==> src/rtl/mfe_lcd1602_sequencer.sv <==
// mfe_lcd1602_sequencer: command source for mfe_lcd1602_controller.
// Waits out the HD44780 power-on time, sends the init sequence, then renders a
// 2x16 character buffer on each refresh request, one controller transfer at a time.
//
// state   | meaning
// S_PWR   | power-on settling wait
// S_INIT  | sending function set / display on / entry mode / clear
// S_FRAME | sending line addresses and the 32 buffer bytes
// S_IDLE  | frame done, waiting for refresh
//
// hs      | meaning
// H_ISSUE | wait for ready, then pulse vld with the current step's byte
// H_ACK   | controller has not yet dropped ready
// H_DONE  | wait for ready to return, then advance step
module mfe_lcd1602_sequencer #(
    parameter int unsigned T_PWR        = 4000000,
    parameter int unsigned T_PWR_WIDTH  = 22,
    parameter bit          AUTO_REFRESH = 1'b0
) (
    input  logic       clk,
    input  logic       rst,
    input  logic       wr_en,
    input  logic [4:0] wr_addr,
    input  logic [7:0] wr_data,
    input  logic       refresh,
    output logic       lcd_cmd,
    output logic [7:0] lcd_dat,
    output logic       lcd_vld,
    output logic       lcd_lwt,
    input  logic       lcd_ready,
    output logic       busy,
    output logic       init_done
);

    typedef enum logic [1:0] {S_PWR, S_INIT, S_FRAME, S_IDLE} state_t;
    typedef enum logic [1:0] {H_ISSUE, H_ACK, H_DONE} hs_t;

    localparam logic [T_PWR_WIDTH-1:0] PWR_LAST = T_PWR_WIDTH'(T_PWR - 1);

    state_t                 state_q, state_d;
    hs_t                    hs_q, hs_d;
    logic [5:0]             step_q, step_d;
    logic [T_PWR_WIDTH-1:0] pwr_cnt_q, pwr_cnt_d;
    logic                   pend_q, pend_d;
    logic                   init_done_q, init_done_d;
    logic                   busy_q, busy_d;
    logic                   vld_q, vld_d;
    logic                   cmd_q, cmd_d;
    logic [7:0]             dat_q, dat_d;
    logic                   lwt_q, lwt_d;
    logic [7:0]             buf_q [32];
    logic [7:0]             buf_d [32];

    logic                   xfer_cmd;
    logic [7:0]             xfer_dat;
    logic                   xfer_lwt;
    logic                   xfer_last;
    logic [5:0]             buf_idx;

    // Character buffer write port; open in every state.
    always_comb begin
        buf_d = buf_q;
        if (wr_en) buf_d[wr_addr] = wr_data;
    end

    // Byte to send for the current state/step, read from the pre-write buffer.
    always_comb begin
        xfer_cmd  = 1'b1;
        xfer_dat  = 8'h00;
        xfer_lwt  = 1'b0;
        xfer_last = 1'b0;
        buf_idx   = (step_q < 6'd17) ? (step_q - 6'd1) : (step_q - 6'd2);
        if (state_q == S_INIT) begin
            xfer_last = (step_q == 6'd3);
            case (step_q[1:0])
                2'd0:    xfer_dat = 8'h38;
                2'd1:    xfer_dat = 8'h0C;
                2'd2:    xfer_dat = 8'h06;
                default: begin
                    xfer_dat = 8'h01;
                    xfer_lwt = 1'b1;
                end
            endcase
        end else begin
            xfer_last = (step_q == 6'd33);
            if (step_q == 6'd0) begin
                xfer_dat = 8'h80;
            end else if (step_q == 6'd17) begin
                xfer_dat = 8'hC0;
            end else begin
                xfer_cmd = 1'b0;
                xfer_dat = buf_q[buf_idx[4:0]];
            end
        end
    end

    // Top-level sequencing and per-transfer handshake.
    always_comb begin
        state_d     = state_q;
        hs_d        = hs_q;
        step_d      = step_q;
        pwr_cnt_d   = pwr_cnt_q;
        pend_d      = pend_q;
        init_done_d = init_done_q;
        vld_d       = 1'b0;
        cmd_d       = cmd_q;
        dat_d       = dat_q;
        lwt_d       = lwt_q;

        if (state_q == S_FRAME && refresh) pend_d = 1'b1;

        case (state_q)
            S_PWR: begin
                if (pwr_cnt_q == PWR_LAST) begin
                    state_d = S_INIT;
                    step_d  = 6'd0;
                    hs_d    = H_ISSUE;
                end else begin
                    pwr_cnt_d = pwr_cnt_q + 1'b1;
                end
            end
            S_INIT, S_FRAME: begin
                case (hs_q)
                    H_ISSUE: begin
                        if (lcd_ready) begin
                            vld_d = 1'b1;
                            cmd_d = xfer_cmd;
                            dat_d = xfer_dat;
                            lwt_d = xfer_lwt;
                            hs_d  = H_ACK;
                        end
                    end
                    H_ACK: begin
                        if (!lcd_ready) hs_d = H_DONE;
                    end
                    H_DONE: begin
                        if (lcd_ready) begin
                            hs_d = H_ISSUE;
                            if (!xfer_last) begin
                                step_d = step_q + 6'd1;
                            end else if (state_q == S_INIT) begin
                                init_done_d = 1'b1;
                                state_d     = S_FRAME;
                                step_d      = 6'd0;
                                pend_d      = 1'b0;
                            end else if (pend_q || refresh || AUTO_REFRESH) begin
                                step_d = 6'd0;
                                pend_d = 1'b0;
                            end else begin
                                state_d = S_IDLE;
                            end
                        end
                    end
                    default: hs_d = H_ISSUE;
                endcase
            end
            S_IDLE: begin
                if (refresh) begin
                    state_d = S_FRAME;
                    step_d  = 6'd0;
                    hs_d    = H_ISSUE;
                    pend_d  = 1'b0;
                end
            end
            default: state_d = S_PWR;
        endcase
    end

    assign busy_d = (state_d != S_IDLE);

    // State and registered outputs; reset re-runs the whole power-up.
    always_ff @(posedge clk) begin
        if (rst) begin
            state_q     <= S_PWR;
            hs_q        <= H_ISSUE;
            step_q      <= 6'd0;
            pwr_cnt_q   <= '0;
            pend_q      <= 1'b0;
            init_done_q <= 1'b0;
            busy_q      <= 1'b1;
            vld_q       <= 1'b0;
            cmd_q       <= 1'b0;
            dat_q       <= 8'h00;
            lwt_q       <= 1'b0;
        end else begin
            state_q     <= state_d;
            hs_q        <= hs_d;
            step_q      <= step_d;
            pwr_cnt_q   <= pwr_cnt_d;
            pend_q      <= pend_d;
            init_done_q <= init_done_d;
            busy_q      <= busy_d;
            vld_q       <= vld_d;
            cmd_q       <= cmd_d;
            dat_q       <= dat_d;
            lwt_q       <= lwt_d;
        end
    end

    // Buffer storage; reset fills with spaces.
    always_ff @(posedge clk) begin
        if (rst) begin
            for (int i = 0; i < 32; i++) buf_q[i] <= 8'h20;
        end else begin
            buf_q <= buf_d;
        end
    end

    assign lcd_cmd   = cmd_q;
    assign lcd_dat   = dat_q;
    assign lcd_vld   = vld_q;
    assign lcd_lwt   = lwt_q;
    assign busy      = busy_q;
    assign init_done = init_done_q;

endmodule

==> config.mk <==
export PLATFORM = ihp-sg13g2
export DESIGN_NAME = mfe_lcd1602_sequencer
export DESIGN_NICKNAME = d
export VERILOG_FILES = /design/src/rtl/mfe_lcd1602_sequencer.sv
export SDC_FILE = /design/constraint.sdc
export NUM_CORES = 1
export LEC_CHECK = 0
export BUFFER_PORTS_ARGS = -buffer_cell sg13g2_buf_2
export CORE_MARGIN = 20
export CORE_UTILIZATION = 50
export CTS_CLUSTER_SIZE = 8
export DETAILED_ROUTE_END_ITERATION = 16
export PLACE_DENSITY = 0.75
export REMOVE_ABC_BUFFERS = 1
export SYNTH_ARGS = -nofsm -noshare
export SYNTH_HDL_FRONTEND = slang
export SYNTH_SLANG_ARGS = --single-unit
==> constraint.sdc <==
create_clock -name clk -period 1.5 [get_ports clk]
set_input_delay 0.3 -clock clk [delete_from_list [all_inputs] [get_ports clk]]
set_output_delay 0.3 -clock clk [all_outputs]
set_load 0.05 [all_outputs]
==> results.py <==
metrics = {
    "timing": {
        "hold_viol": 0,
        "timing.fmax_mhz": 566,
        "setup_tns_ps": -1810,
        "clock_skew_ps": 11.8,
        "tightest_slew_ps": 368,
        "finalSetupViolCount": 12,
        "fin_ws_ps": -267,
        "min_period_ps": 1770,
        "fanout_violations": 0,
        "rsz0062_at_grt": "true",
        "relSlewSlack_pct": 85.3,
        "drv_slew": 0,
        "period_share_pct": 118,
    },
    "placement": {
        "dpl_cell_area_um2": 35300,
        "place.gp.congestion": 0.534,
        "io_buffers": 30,
        "dp_hpwl_um": 56000,
    },
    "cts": {
        "numCtsBuffers": 47,
        "cts_root_buf": "buf_8",
        "clk_pin_slew_ps": 30,
        "clock_sinks": 302,
        "h-tree-depth": 3,
        "clockBufferDepth": 3,
        "cts_tree": "done",
        "clock_latency_ps": 310,
    },
    "synth": {
        "ys_types": 33,
        "yosys_warnings": 1,
        "synth_ff_type": "dfrbpq_1",
        "ys_seq_elements": 302,
        "synth_comb_area_leader": "simple AND/OR/NAND/NOR gates",
        "syn_area_um2": 31100,
        "synth-simple-area-share_pct": 22.0,
        "avgSynthCellArea_um2": 15.9,
        "synthCells": 1961,
        "synthMuxAreaShare_pct": 11.4,
        "synth-compound-area-share_pct": 10.9,
        "synth_xor_xnor_area_share_pct": 1.40,
        "yosysSeqAreaShare_pct": 47.5,
    },
    "finish": {
        "drive_above_1_share_pct": 11.2,
        "nets": 2558,
        "fin_area_um2": 38000,
        "diodes": 0,
        "final_cell_mix": "nand2_1, tiehi, dfrbpq_1",
        "area_growth_pct": 22.0,
        "layout_commonest_cell": "nand2_1",
        "multiInputGateArea_um2": 14500,
        "fillCellCount": 3065,
        "register_area_um2": 14800,
    },
    "detailed_routing": {
        "vias_per_cell": 6.11,
        "drtPass1Iterations": 5,
        "via_count": 15521,
        "detail_route.wl_per_cell_um": 28.3,
        "routed_wl_um": 71800,
        "ant_nets": 0,
        "drc": 0,
        "dr.first_iter.drc_count": 1035,
    },
    "grt": {
        "use_metal3_pct": 17.3,
        "overflow": 0,
        "grtUsagemetal4_pct": 0.433,
        "grt_start_max_net_pins": 9,
        "first_global_vias": 15347,
        "grt_pass1_wl_um": 109000,
        "grt-busiest-layer": "Metal2",
        "antenna_found_initial": 0,
        "grt_util_all_layers_pct": 11.0,
        "grtUsagemetal2_pct": 27.1,
    },
    "setup_path": {
        "r2r_start": "step_q[4]$_SDFFE_PP0P_",
        "slowest_stage": "mux4_1",
        "crit_chain": "buf_1 > or2_1 > nor2_2 > xnor2_1 > buf_2 > buf_8 > mux4_1 > a22oi_1 > a221oi_1 > nor2_1 > a221oi_1",
        "path_common_cell": "a221oi_1",
        "reg2reg_slack_ps": -270,
        "startpoint": "step_q[4]$_SDFFE_PP0P_",
        "critPathKind": "reg -> reg",
        "critPathTopFamily": "compound AO/OA/AOI/OAI gates",
        "cp.required_ps": 1650,
        "critical_path_arrival_ps": 1920,
        "cp-end-kind": "register",
        "slowest_delay_ps": 250,
        "path_buf_inv": 3,
        "worst-path-max-fanout": 5,
        "start_kind": "register",
    },
    "min_path": {
        "min_from": "lcd_ready",
        "hold_class": "in -> reg",
    },
    "status": {
        "outcome": "finished with violations",
        "violations": "negative setup slack",
    },
    "floorplan": {
        "fp.dieH_um": 290,
        "die-area_um2": 83900,
        "die_x_um": 290,
        "row_count": 65,
        "coreArea_um2": 61200,
        "initial_core_util_pct": 50.9,
        "tap_cells": 0,
        "pin_count": 31,
    },
    "pwr": {
        "p_leak_uw": 1.67,
        "powerDensity_nw_per_um2": 476,
        "ir_drop_v": 0.0154,
    },
    "job": {
        "drv_cap": 0,
    },
}
## final timing paths
kind	end	depth (start not counted)
setup / recovery	lcd_dat[4]$_SDFFE_PP0P_	11
hold / removal	hs_q[1]$_SDFFE_PP0P_	3
setup reg to reg	lcd_dat[4]$_SDFFE_PP0P_	11
hold reg to reg	buf_q[19]$_SDFFE_PP0P_	2
## Yosys cell counts, drive strengths merged, types with 8 or more instances
library cell | count | share of area, %
and3 | 8 | 0.33
mux2 | 135 | 7.9
xor2 | 11 | 0.51
o21ai | 37 | 1.1
nor2 | 117 | 2.7
nand3 | 39 | 1.1
and2 | 21 | 0.61
nor3 | 35 | 1.0
a22oi | 12 | 0.42
buf | 231 | 6.3
a21oi | 271 | 7.9
nand2 | 486 | 11
xnor2 | 19 | 0.89
nand2b | 23 | 0.67
dfrbpq | 302 | 48
mux4 | 29 | 3.5
or2 | 69 | 2.0
inv | 22 | 0.38
a221oi | 29 | 1.4
nor4 | 15 | 0.56
nor2b | 17 | 0.50
## state kept, by name (all words and copies together) (netlist names)
| signal | flops |
|---|---|
| buf_q | 256 |
| pwr_cnt_q | 22 |
| lcd_dat | 8 |
| step_q | 6 |
| hs_q | 2 |
| state_q | 2 |
| busy | 1 |
| init_done | 1 |
| lcd_cmd | 1 |
| lcd_lwt | 1 |
| lcd_vld | 1 |
| pend_q | 1 |
## cells by family after synthesis
group	Yosys count
flops	302
simple gates	857
xor+xnor	30
compound gates	354
buf+inv	253
other cells	1
mux	164
## tightest hold or removal path: stages
cell,delay [ps]
buf_2,70
or4_1,90
a21oi_1,50
## report_power, final
part	switching [uW]	internal, uW
Sequential	24.1	10900
Clock	2390	4300
Combinational	381	138
Total	2790	15300
## layout make-up
type	count	area share, %
Timing Repair Buffer	460	11.5
Clock buffer	49	5.34
Clock inverter	1	0.0191
Inverter	22	0.315
Multi-Input combinational cell	1405	38.1
Sequential cell	302	39.0
Tie cell	302	5.77
## metrics by stage
stage          setup slack, ps  std cells  util, %  power (uW)  hold slack (ps)
3_5_place_dp              -377       2473     57.7       11500              288
6_report                  -267       2541     62.1       18100              243
5_1_grt                   -324       2541     62.1       18400              218
2_1_floorplan            -2720       2031        -       11100              269
4_1_cts                   -209       2537     61.7       18100              217
3_3_place_gp              -330       2473     57.7       11400              276
## per-layer routing
metal | wire length [um] | vias to the layer above | part of all wire [%]
Metal1 | - | 7681 | -
Metal2 | 35800 | 7188 | 50
Metal3 | 31400 | 630 | 44
Metal4 | 4400 | 22 | 6.1
Metal5 | 243 | - | 0.34
## repair_timing
item	4_1_cts	5_1_grt
setup endpoints to repair	23	36
pin swaps	26	9
hold buffers	0	0
gates resized for setup	66	31
setup buffers	15	4
No activity file was read; power rests on OpenSTA's default activity.
